$ cat src/rtl/send_pkg.sv
// send_pkg: shared widths, header field layout and enums for the packet
// sender and the matching receive checker.
`ifndef DATA_WIDTH
`define DATA_WIDTH 32
`endif
`ifndef PORT_NUB_TOTAL
`define PORT_NUB_TOTAL 8
`endif
`ifndef DATA_LENGTH_MAX
`define DATA_LENGTH_MAX 16
`endif
`ifndef PRIORITY
`define PRIORITY 4
`endif

package send_pkg;

  localparam int DEF_DATA_WIDTH      = `DATA_WIDTH;
  localparam int DEF_PORT_NUB_TOTAL  = `PORT_NUB_TOTAL;
  localparam int DEF_DATA_LENGTH_MAX = `DATA_LENGTH_MAX;
  localparam int DEF_PRIORITY        = `PRIORITY;

  localparam int W_SEL = $clog2(DEF_PORT_NUB_TOTAL);
  localparam int W_PRI = $clog2(DEF_PRIORITY);
  localparam int W_LEN = $clog2(DEF_DATA_LENGTH_MAX);
  localparam int SEQ_W = 8;

  // Header layout from the LSB: dest, priority, length, src, seq[7:0]
  localparam int OFF_DEST = 0;
  localparam int OFF_PRI  = OFF_DEST + W_SEL;
  localparam int OFF_LEN  = OFF_PRI + W_PRI;
  localparam int OFF_SRC  = OFF_LEN + W_LEN;
  localparam int OFF_SEQ  = OFF_SRC + W_SEL;

  typedef enum logic [1:0] {
    MODE_SINGLE     = 2'd0,
    MODE_CONT       = 2'd1,
    MODE_COUNTED    = 2'd2,
    MODE_SINGLE_ALT = 2'd3
  } send_mode_e;

  typedef enum logic [1:0] {
    ST_IDLE = 2'd0,
    ST_HEAD = 2'd1,
    ST_BODY = 2'd2,
    ST_GAP  = 2'd3
  } send_state_e;

endpackage

$ cat src/rtl/send_pace_timer.sv
// send_pace_timer: counts cycles since the last header transfer and flags
// when a new header may be presented on the next cycle.
module send_pace_timer (
  input  logic        clk,
  input  logic        rst,
  input  logic        restart,
  input  logic [19:0] send_cycle,
  output logic        due
);

  logic [19:0] cnt_reg, cnt_next;
  logic [20:0] elapsed;

  // Count restarts at the sop transfer and saturates instead of wrapping
  always_comb begin
    cnt_next = cnt_reg;
    if (restart) begin
      cnt_next = 20'd1;
    end else if (cnt_reg != 20'hFFFFF) begin
      cnt_next = cnt_reg + 20'd1;
    end
  end

  // Elapsed count as of the next cycle; a same-cycle restart counts as zero so
  // header-only packets pace correctly
  always_comb begin
    elapsed = restart ? 21'd1 : ({1'b0, cnt_reg} + 21'd1);
    due     = (elapsed >= {1'b0, send_cycle});
  end

  // Counter register
  always_ff @(posedge clk) begin
    if (rst) begin
      cnt_reg <= '0;
    end else begin
      cnt_reg <= cnt_next;
    end
  end

endmodule

$ cat src/rtl/send_gen.sv
// send_gen: packet source for one switch ingress port. Emits a header beat
// followed by payload beats on a sop/eop/vld bus with wr_rdy backpressure.
// Optional feature macro: SEND_DEST_SWEEP_EN (destination advances after
// every packet, skipping TX_PORT).
// The priority field port is named prio because priority is a reserved word.
module send_gen
  import send_pkg::*;
#(
  parameter int TX_PORT         = 0,
  parameter int DATA_WIDTH      = DEF_DATA_WIDTH,
  parameter int PORT_NUB_TOTAL  = DEF_PORT_NUB_TOTAL,
  parameter int DATA_LENGTH_MAX = DEF_DATA_LENGTH_MAX,
  parameter int PRIORITY        = DEF_PRIORITY
) (
  input  logic                               clk,
  input  logic                               rst,
  input  logic                               start,
  input  logic [1:0]                         mode,
  input  logic [15:0]                        pkt_count,
  input  logic [19:0]                        send_cycle,
  input  logic [$clog2(PORT_NUB_TOTAL)-1:0]  dest,
  input  logic [$clog2(PRIORITY)-1:0]        prio,
  input  logic [$clog2(DATA_LENGTH_MAX)-1:0] length,
  output logic                               ready,
  output logic                               done,
  input  logic                               wr_rdy,
  output logic                               wr_vld,
  output logic                               wr_sop,
  output logic                               wr_eop,
  output logic [DATA_WIDTH-1:0]              wr_data,
  output logic [15:0]                        pkt_sent
);

  localparam int SEL_W   = $clog2(PORT_NUB_TOTAL);
  localparam int PRI_W   = $clog2(PRIORITY);
  localparam int LEN_W   = $clog2(DATA_LENGTH_MAX);
  localparam int HDR_PRI = SEL_W;
  localparam int HDR_LEN = HDR_PRI + PRI_W;
  localparam int HDR_SRC = HDR_LEN + LEN_W;
  localparam int HDR_SEQ = HDR_SRC + SEL_W;
  localparam logic [LEN_W-1:0] LEN_ONE = LEN_W'(1);

  send_state_e      state_reg, state_next;
  send_mode_e       mode_reg;
  logic [15:0]      remain_reg;
  logic [19:0]      cycle_reg;
  logic [SEL_W-1:0] dest_reg;
  logic [PRI_W-1:0] prio_reg;
  logic [LEN_W-1:0] len_reg, beat_reg;
  logic [SEQ_W-1:0] seq_reg;
  logic [15:0]      sent_reg;
  logic             done_reg, done_next, armed_reg;
  logic             launch, zero_run, beat_vld, last_beat;
  logic             xfer, sop_xfer, eop_xfer, carry_on, pace_due;
  logic [DATA_WIDTH-1:0] hdr_data, body_data;

`ifdef SEND_DEST_SWEEP_EN
  function automatic logic [SEL_W-1:0] dest_step(input logic [SEL_W-1:0] d);
    logic [SEL_W-1:0] n;
    n = (int'(d) + 1 >= PORT_NUB_TOTAL) ? '0 : d + SEL_W'(1);
    if (int'(n) == TX_PORT) begin
      n = (int'(n) + 1 >= PORT_NUB_TOTAL) ? '0 : n + SEL_W'(1);
    end
    return n;
  endfunction
`endif

  send_pace_timer u_pace (
    .clk        (clk),
    .rst        (rst),
    .restart    (sop_xfer),
    .send_cycle (cycle_reg),
    .due        (pace_due)
  );

  // Handshake qualifiers and the continue/stop decision used at eop
  always_comb begin
    launch    = (state_reg == ST_IDLE) && start && armed_reg;
    zero_run  = (mode == MODE_COUNTED) && (pkt_count == 16'd0);
    beat_vld  = (state_reg == ST_HEAD) || (state_reg == ST_BODY);
    last_beat = (state_reg == ST_HEAD) ? (len_reg == '0) : (beat_reg == len_reg - LEN_ONE);
    xfer      = beat_vld && wr_rdy;
    sop_xfer  = xfer && (state_reg == ST_HEAD);
    eop_xfer  = xfer && last_beat;
    case (mode_reg)
      MODE_CONT:    carry_on = start;
      MODE_COUNTED: carry_on = (remain_reg != 16'd1);
      default:      carry_on = 1'b0;
    endcase
  end

  // Next-state logic; done is raised on the transition back to IDLE
  always_comb begin
    state_next = state_reg;
    done_next  = 1'b0;
    case (state_reg)
      ST_IDLE: begin
        if (launch) begin
          if (zero_run) done_next = 1'b1;
          else          state_next = ST_HEAD;
        end
      end
      ST_HEAD, ST_BODY: begin
        if (eop_xfer) begin
          if (!carry_on) begin
            state_next = ST_IDLE;
            done_next  = 1'b1;
          end else if (pace_due) begin
            state_next = ST_HEAD;
          end else begin
            state_next = ST_GAP;
          end
        end else if (sop_xfer) begin
          state_next = ST_BODY;
        end
      end
      ST_GAP: begin
        if (pace_due) state_next = ST_HEAD;
      end
      default: state_next = ST_IDLE;
    endcase
  end

  // FSM state and done pulse registers
  always_ff @(posedge clk) begin
    if (rst) begin
      state_reg <= ST_IDLE;
      done_reg  <= 1'b0;
    end else begin
      state_reg <= state_next;
      done_reg  <= done_next;
    end
  end

  // Run configuration latch, beat index, sequence and packet counters
  always_ff @(posedge clk) begin
    if (rst) begin
      armed_reg  <= 1'b0;
      mode_reg   <= MODE_SINGLE;
      remain_reg <= '0;
      cycle_reg  <= '0;
      dest_reg   <= '0;
      prio_reg   <= '0;
      len_reg    <= '0;
      beat_reg   <= '0;
      seq_reg    <= '0;
      sent_reg   <= '0;
    end else begin
      // A new run needs start seen low in IDLE first, so a held start never retriggers
      if ((state_reg == ST_IDLE) && !start) armed_reg <= 1'b1;
      else if (launch)                       armed_reg <= 1'b0;
      if (launch) begin
        mode_reg   <= send_mode_e'(mode);
        remain_reg <= pkt_count;
        cycle_reg  <= send_cycle;
        dest_reg   <= dest;
        prio_reg   <= prio;
        len_reg    <= length;
      end
      if (sop_xfer)                            beat_reg <= '0;
      else if (xfer && (state_reg == ST_BODY)) beat_reg <= beat_reg + LEN_ONE;
      if (eop_xfer) begin
        seq_reg    <= seq_reg + 8'd1;
        sent_reg   <= sent_reg + 16'd1;
        remain_reg <= remain_reg - 16'd1;
`ifdef SEND_DEST_SWEEP_EN
        dest_reg   <= dest_step(dest_reg);
`endif
      end
    end
  end

  // Beat formatting; outputs derive only from registers so they hold while stalled
  always_comb begin
    hdr_data = '0;
    hdr_data[0 +: SEL_W]       = dest_reg;
    hdr_data[HDR_PRI +: PRI_W] = prio_reg;
    hdr_data[HDR_LEN +: LEN_W] = len_reg;
    hdr_data[HDR_SRC +: SEL_W] = SEL_W'(TX_PORT);
    hdr_data[HDR_SEQ +: SEQ_W] = seq_reg;
    body_data = DATA_WIDTH'(beat_reg) ^ {seq_reg, {(DATA_WIDTH-SEQ_W){1'b0}}};
    ready    = (state_reg == ST_IDLE);
    done     = done_reg;
    wr_vld   = beat_vld;
    wr_sop   = (state_reg == ST_HEAD);
    wr_eop   = beat_vld && last_beat;
    wr_data  = (state_reg == ST_HEAD) ? hdr_data :
               (state_reg == ST_BODY) ? body_data : '0;
    pkt_sent = sent_reg;
  end

endmodule
$ cat config.mk
export PLATFORM = asap7
export DESIGN_NAME = send_gen
export DESIGN_NICKNAME = d
export VERILOG_FILES = /design/src/rtl/send_pkg.sv /design/src/rtl/send_pace_timer.sv /design/src/rtl/send_gen.sv
export SDC_FILE = /design/constraint.sdc
export NUM_CORES = 1
export LEC_CHECK = 0
export BUFFER_PORTS_ARGS = -buffer_cell BUFx4_ASAP7_75t_R
export CORE_ASPECT_RATIO = 1.2
export CORE_MARGIN = 1
export CORE_UTILIZATION = 45
export CORNER = BC
export DETAILED_ROUTE_END_ITERATION = 6
export GPL_ROUTABILITY_DRIVEN = 1
export PLACE_DENSITY = 0.71
export SKIP_LAST_GASP = 1
export SLEW_MARGIN = 25
export SYNTH_ARGS = -nofsm -noshare
export SYNTH_HDL_FRONTEND = slang
export SYNTH_SLANG_ARGS = --single-unit
$ cat constraint.sdc
# times in ps, capacitances in fF
create_clock -name clk -period 839 [get_ports clk]
set_clock_uncertainty 15 [all_clocks]
set_input_delay 83.9 -clock clk [delete_from_list [all_inputs] [get_ports clk]]
set_output_delay 83.9 -clock clk [all_outputs]
set_load 2 [all_outputs]
Yosys cells after proc, flatten, opt, wreduce, memory -nomap -nowiden:

Index checks and enable logic that the tools add are counted.

* reduce and logical (&&, ||, !) cells: 20
* muxes and demuxes: 24
* bitwise logic cells: 1
* eq/ne operators: 13
* add/sub/neg operators: 7
* order comparisons: 1

Operators by type and width (count)
* 32-bit 2-to-1 mux: 2
* 16-bit 2-to-1 mux: 2
* 4-bit by 32-bit XOR with 32-bit output: 1
* 20-bit by 1-bit adder with 21-bit output, second input constant: 1
* 21-bit by 20-bit greater-or-equal comparator with 1-bit output: 1
* 21-bit 2-to-1 mux: 1
* 20-bit by 1-bit adder with 20-bit output, second input constant: 1
* 20-bit inequality test, second input constant: 1
* 16-bit by 1-bit adder with 16-bit output, second input constant: 1
* 16-bit zero test: 1
* 16-bit by 1-bit inequality test with 1-bit output, second input constant: 1
* 16-bit by 1-bit subtractor with 16-bit output, second input constant: 1
* 2-bit 2-to-1 mux: 7
* 1-bit logical AND: 9
* 1-bit 2-to-1 mux: 9
* 8-bit by 1-bit adder with 8-bit output, second input constant: 1
* 2-bit equality test, second input constant: 4
* 2-bit one-hot mux with 3 select lines: 1
* 2-bit nonzero test: 3
* 4-bit by 1-bit adder with 4-bit output, second input constant: 1
* 2-bit by 1-bit equality test with 1-bit output, second input constant: 2
* 4-bit equality test: 1
* 4-bit zero test: 1
* 2-bit inequality test, second input constant: 2
* other kinds (9): 11

* output and inout port bits: 53
* bits in registers: 99
* bits of input ports: 51

Longest topological paths before layout:

Gate-level depths: netlist (run 1).

* depth after elaboration: 10
* gate-level depth with buffers: 13
* gate-level depth less buffers: 10

Hierarchy:

From an unflattened synthesis (run 1), not the netlist that was laid out.

* cell total of the unflattened synthesis: 700
* area total of the unflattened synthesis: 88.399 um^2

By module, submodules not included
* send_gen: area each 61.994 um^2, times used 1, cells an instance 489, sequential area each 23.036 um^2
* send_pace_timer: area each 26.404 um^2, times used 1, cells an instance 211, sequential area each 5.832 um^2

Worst setup path after synthesis (run 1):

No wires, ideal clock.

* kind: register -> register
* start: reg len_reg[0]
* end: reg seq_reg[7]
* setup time: 15.0 ps
* stages on the path, launching flop included: 11
* arrival: 283.8 ps
* data required time: 809.0 ps
* slack: 525.2 ps
* cell sequence: DFFHQNx1 > AND2x2 > XNOR2x1 > OR3x1 > AO221x2 > AO21x1 > BUFx6f > OR4x1 > OR5x1 > XOR2x2 > AND2x2

* longest elaborated chain between the ends: 4
* elaborated cells between the ends (all ways): 5
* classes of those cells: add/sub (1); eq/ne (1); mux (1); reduce/logical (2)

Ends and longest elaborated chain
* start: declaration: line send_gen.sv:49 `logic [LEN_W-1:0] len_reg, beat_reg;`
* start signal: assignment: line send_gen.sv:158 `len_reg <= length;`
* 4-bit by 1-bit subtractor with 4-bit output: line send_gen.sv:81 `last_beat = (state_reg == ST_HEAD) ? (len_reg == '0) : (beat_reg == len_reg - LEN_ONE);`
* 4-bit equality test: line send_gen.sv:81
* 1-bit 2-to-1 mux *: line send_gen.sv:81
* 1-bit logical AND *: line send_gen.sv:84 `eop_xfer = xfer && last_beat;`
* end signal: assignment: line send_gen.sv:163 `seq_reg <= seq_reg + 8'd1;`
* end: declaration: line send_gen.sv:50 `logic [SEQ_W-1:0] seq_reg;`

Every way passes the cells marked *; elsewhere a longest branch is shown, timed or not.
A chain may end at the register's enable or synchronous reset.

Final worst setup path (run 1):

* start: reg state_reg[1]
* end: reg seq_reg[7]

* longest elaborated chain between the ends: 4
* elaborated cells between the ends (all ways): 6
* classes of those cells: eq/ne (2); mux (1); reduce/logical (3)

Ends and longest elaborated chain
* start: declaration: line send_gen.sv:43 `send_state_e state_reg, state_next;`
* start signal: assignment: line send_gen.sv:130 `state_reg <= state_next;`
* 2-bit by 1-bit equality test with 1-bit output / 2-bit equality test (equally long branches): line send_gen.sv:80, send_gen.sv:81
* 1-bit logical OR: line send_gen.sv:80 `beat_vld = (state_reg == ST_HEAD) || (state_reg == ST_BODY);`
* 1-bit logical AND: line send_gen.sv:82 `xfer = beat_vld && wr_rdy;`
* 1-bit logical AND *: line send_gen.sv:84

Marked as above.

==> results of run 1 <==
layer usage:
| layer | vias to the layer above | routed length, µm | track usage, % |
|---|---|---|---|
| M1 | 2418 | - | - |
| M2 | 3315 | 617 | 17.8 |
| M3 | 327 | 909 | 18.7 |
| M4 | 88 | 125 | 2.30 |
| M5 | 0 | 74 | 3.14 |
| M6 | 0 | 0 | 0 |
| M7 | - | 0 | 0 |
placed cells by master, fill, tap and decap left out, types with 29 or more instances in the layout:
cell      count
AND3x1       36
AND2x2       32
NAND2x1      54
BUFx4       105
OR3x1        29
OA211x2      48
DFFHQNx1     99
INVx1        55
NOR2x1       34
OA21x2       31
cell type report:
| cell class | count | area (µm²) |
|---|---|---|
| Timing Repair Buffer | 97 | 9.89 |
| Tie cell | 7 | 0.306 |
| Tap cell | 110 | 3.21 |
| Sequential cell | 99 | 28.9 |
| Multi-Input combinational cell | 453 | 48.3 |
| Clock inverter | 1 | 0.0729 |
| Clock buffer | 14 | 1.53 |
| Inverter | 58 | 2.65 |
| Fill cell | 968 | 89.6 |
path summary, 6_finish.rpt:
check,slack [ps],end,cells after the start,start
max,449,seq_reg[7],8,state_reg[1]
min,28,remain_reg[3],1,remain_reg[3]
max reg2reg,449,seq_reg[7],8,state_reg[1]
min reg2reg,28,remain_reg[3],1,remain_reg[3]
worst max-delay path, cell delays in order (launching register included):
cell      delay (ps)
DFFHQNx1          61
INVx1             32
NAND2x1           43
AO221x2           45
AO21x1            57
OR4x1             44
OR5x1             39
XOR2x2            26
AND2x2            14
synthesized netlist by cell type, drive strengths merged:
cell type,count
AOI211,2
OA211,48
OR4,16
AO222,2
XNOR2,13
OAI22,7
NOR3,6
DFFHQN,99
NAND2,55
AND2,32
TIELO,1
BUF,48
OR3,32
NOR2,34
AND4,11
INV,58
AOI221,1
AO211,1
OR5,7
MAJ,9
OA21,31
AO22,1
XOR2,20
AND5,6
OA31,2
AOI22,1
AO21,22
OAI21,13
NAND3,2
AOI21,10
AO33,2
AO221,3
AND3,37
OR2,21
AO32,6
kinds of logic after synthesis:
family / synth area share (%)
fa+ha+maj: 1.41
simple gates: 28.8
flops: 34.5
compound gates: 21.1
xor+xnor: 6.36
other cells: 0.0523
buf+inv: 7.70
metrics by stage:
step	cells	utilization (%)	setup slack, ps
finish	839	51.4	449
global route	839	51.4	440
CTS	839	51.4	453
detailed placement	824	50.6	449
global placement	824	50.6	454
floorplan	665	-	525
power by group through the flow:
stage          Clock [mW]  Combinational, mW  Sequential, mW
6_report            0.101              0.239           0.251
5_1_grt             0.107              0.248           0.252
4_1_cts             0.102              0.238           0.250
3_5_place_dp            0              0.237           0.258
3_3_place_gp            0              0.235           0.257
2_1_floorplan           0              0.216           0.248
==> flow_summary_export.csv, run 1 <==
group,metric,value,unit
sta,relSlewSlack,32.9,%
power,power,591,µW
sta,tightest_slew,215,ps
floorplanning,die_area,245,µm²
placement,gp_congestion,0.556,
layout,design_area,94.9,µm²
global_routing,grt_pass1_vias,5931,
placement,dpl_cell_area,93.3,µm²
power,p_leak,63.0,nW
power,p_comb_share,40.5,%
clock_network,htreeDepth,3,
route,ant_nets,0,
global_routing,grt_max_degree,68,
clock_network,post-cts-setup-buffers,0,
logic_synthesis,netlist_area,83.7,µm²
route,vias,6148,
route,drtIter0Drc,134,
layout,antenna_cells,0,
power,powerDensity,6230,nW/µm²
sta,fin_crit_sh,46.5,%
clock_network,cts_tree,"built",
route,wl,1.73,mm
clock_network,cts_made_buffers,9,
min_path,hold_path_class,"flop to flop",
route,firstDrtPassIters,4,
worst_setup_path,critical_path_class,"flop to flop",
global_routing,grt_overflow_total,0,
floorplanning,die_height,16.9,µm
clock_network,cts_hold_buf,0,
sta,setup_tns,0,ps
clock_network,clk_latency,50,ps
power,p_switching,208,µW
power,power.internal,383,µW
floorplanning,core_area,184,µm²
run_status,status,"finished clean",
clock_network,cts_root_buf,"BUFx4",
global_routing,grt_pass1_wl,2.77,mm
global_routing,grt_usage,8.62,%
logic_synthesis,synth_top_area_cell,"DFFHQNx1",
logic_synthesis,avgSynthCellArea,0.127,µm²
layout,syn_to_final_growth,13.4,%
sta,drv_slew,0,
clock_network,cts_sinks,99,
logic_synthesis,synth_top_area_share,34.5,%
power,power_switching_share,35.2,%
route,drc,0,
logic_synthesis,synthTopCellsByArea,"DFFHQNx1 35%, OA211x2 6.7%, NAND2x1 5.6%",
power,ir_worst_vdd,1.51,mV
sta,setup_viol,0,
clock_network,clk_path_buf_depth,2,
layout,fin_nets,776,
floorplanning,num_rows,55,
clock_network,post_cts_resized,0,
power,share_seq_of_total_power,42.4,%
placement,place.port_buffers,96,
worst_setup_path,crit_required,866,ps
logic_synthesis,yosysUniqueCellTypes,47,
placement,dpl.hpwl,1.27,mm
logic_synthesis,synth_seq_cells,99,
floorplanning,pin_count,104,
worst_setup_path,worstPathArrival,417,ps
sta,timing.hold.ws,27.8,ps
logic_synthesis,yosys_warnings,1,
layout,drive_gt1_share,41.3,%
sta,max_freq,2560,MHz
floorplanning,start_util,45.4,%
logic_synthesis,syn_inst,659,
sta,period_minus_slack,390,ps
worst_setup_path,start_kind,"flop",
worst_setup_path,path_max_fanout,18,
sta,rsz0062_at_grt,"false",
power,clock_power_share,17.1,%
route,wl_per_cell,2.06,µm
worst_setup_path,end_kind,"flop",
logic_synthesis,seq_area_frac_synth,34.5,%
run,drv_cap,0,
clock_network,clkTransAtPathRegs,21,ps
route,via_per_inst,7.33,
floorplanning,die_w,14.4,µm
sta,finalHoldViolCount,0,
Note: power is estimated with default switching activity, not from simulation.
==> inputs of run 2 (changes only) <==
- clock period: 839 -> 359 ps (I/O delays scaled with it)
==> flow_summary_export.csv, run 2 (synthesis results as in run 1) <==
group,metric,value,unit
run_status,status,"finished clean",
sta,max_freq,3110,MHz
worst_setup_path,crit_required,394,ps
floorplanning,num_rows,55,
power,p_leak,66.8,nW
global_routing,grt_pass1_wl,2.76,mm
layout,layout_common_cells,"105 x BUFx4, 99 x DFFHQNx1, 55 x INVx1",
layout,design_area,98.8,µm²
power,powerDensity,14600,nW/µm²
sta,drv_slew,0,
route,wl_m3,863,µm
worst_setup_path,crit_buf_inv,1,
power,power,1.45,mW
global_routing,grt_usage,8.56,%
global_routing,grt_max_degree,67,
worst_setup_path,ff2ff_setup_slack,37,ps
sta,setup_tns,0,ps
global_routing,grt_overflow_total,0,
route,drt-m2-wl,632,µm
clock_network,cts_tree,"built",
clock_network,post_cts_resized,0,
worst_setup_path,worstPathArrival,357,ps
worst_setup_path,cp_slowest_cell,"DFFHQNx1",
route,vias,6112,
floorplanning,start_util,45.4,%
min_path,hold_path_class,"primary input to flop",
sta,relSlewSlack,59.5,%
layout,layout_commonest_cell,"BUFx4",
clock_network,cts_root_buf,"BUFx4",
clock_network,htreeDepth,3,
sta,setup_viol,0,
floorplanning,die_height,16.9,µm
worst_setup_path,end_kind,"flop",
floorplanning,pin_count,104,
route,ant_nets,0,
worst_setup_path,start_kind,"flop",
floorplanning,die_w,14.4,µm
route,wl_per_cell,1.94,µm
layout,fin_cells,882,
placement,place.port_buffers,96,
global_routing,grt_pass1_vias,6069,
clock_network,clk_path_buf_depth,2,
layout,fin_nets,819,
floorplanning,core_area,184,µm²
route,wl_m4,131,µm
clock_network,clkTransAtPathRegs,21,ps
placement,pre_cts_slack,35.9,ps
layout,syn_to_final_growth,18.1,%
route,drtIter0Drc,172,
placement,dpl_cell_area,94.5,µm²
sta,rsz0062_at_grt,"false",
clock_network,cts_sinks,99,
placement,dpl.hpwl,1.26,mm
route,firstDrtPassIters,4,
placement,gp_congestion,0.564,
worst_setup_path,path_max_fanout,11,
route,via_per_inst,6.93,
layout,drive_gt1_share,44.6,%
worst_setup_path,critical_path_class,"flop to flop",
run,drv_cap,0,
worst_setup_path,crit_family,"compound AO/OA/AOI/OAI gates",
sta,finalHoldViolCount,0,
worst_setup_path,crit_chain,"AND2x2 > XNOR2x1 > OR3x1 > AO221x2 > AO21x1 > BUFx3 > AND2x2 > AO21x1 > AO222x2 > AND2x2",
worst_setup_path,cpPeakStageDelay,51,ps
clock_network,cts_made_buffers,9,
sta,layout_setup_ws,37.1,ps
power,ir_worst_vdd,3.70,mV
layout,antenna_cells,0,
clock_network,clk_latency,50,ps
worst_setup_path,critPathMostFrequentCell,"AND2x2",
floorplanning,die_area,245,µm²
route,drc,0,
sta,period_minus_slack,322,ps
route,wl,1.72,mm
sta,fin_crit_sh,89.7,%
sta,tightest_slew,129,ps
placement,dp.cells,837,
[run 2: cell types whose count changed in the layout (fill, tap and decap cells not counted), sizes merged]
cell,previous run,this run
BUF,111,154
[run 2: layout make-up]
type / instances / area [µm²]
clock buffer: 14 / 2.01
clock inverter: 1 / 0.117
fill: 954 / 85.6
inverter: 58 / 2.65
multi-input combinational: 453 / 48.3
sequential: 99 / 28.9
tap: 110 / 3.21
tie: 7 / 0.306
timing repair buffer: 140 / 13.3
[run 2: metrics by stage]
step	utilization, %	hold slack [ps]
detailed placement	51.2	28.1
floorplan	-	24.1
global placement	51.2	27.1
CTS	53.6	0.985
finish	53.6	1.29
global route	53.6	0.223
[run 2: worst paths after layout]
path | start | endpoint | depth (start not counted)
max | len_reg[1] | remain_reg[4] | 10
min | rst | remain_reg[12] | 3
max reg2reg | len_reg[1] | remain_reg[4] | 10
min reg2reg | remain_reg[3] | remain_reg[3] | 1
[run 2: tightest hold or removal path: stages]
cell and delay (ps):
BUFx2 10, BUFx4 23, AOI211x1 9
[run 2: power by group]
| part | leakage [nW] | internal [mW] | switching (mW) | total (mW) |
|---|---|---|---|---|
| registers | 16.3 | 0.511 | 0.0710 | 0.582 |
| logic | 48.7 | 0.292 | 0.284 | 0.575 |
| clock network | 1.83 | 0.147 | 0.143 | 0.290 |
| total | 66.8 | 0.950 | 0.497 | 1.45 |
[run 2: routing by layer]
layer  part of all wire [%]  up-vias  GRT usage, %
M1                        -     2505             -
M2                       37     3232          17.5
M3                       50      288          18.2
M4                      7.6       87          2.77
M5                      5.1        0          3.29
M6                        0        0             0
M7                        0        -             0
[run 2: what timing repair did]
action	4_1_cts	5_1_grt
setup endpoints to repair	0	0
endpoints found under the hold margin	33	0
setup buffers	0	0
hold buffers	30	0
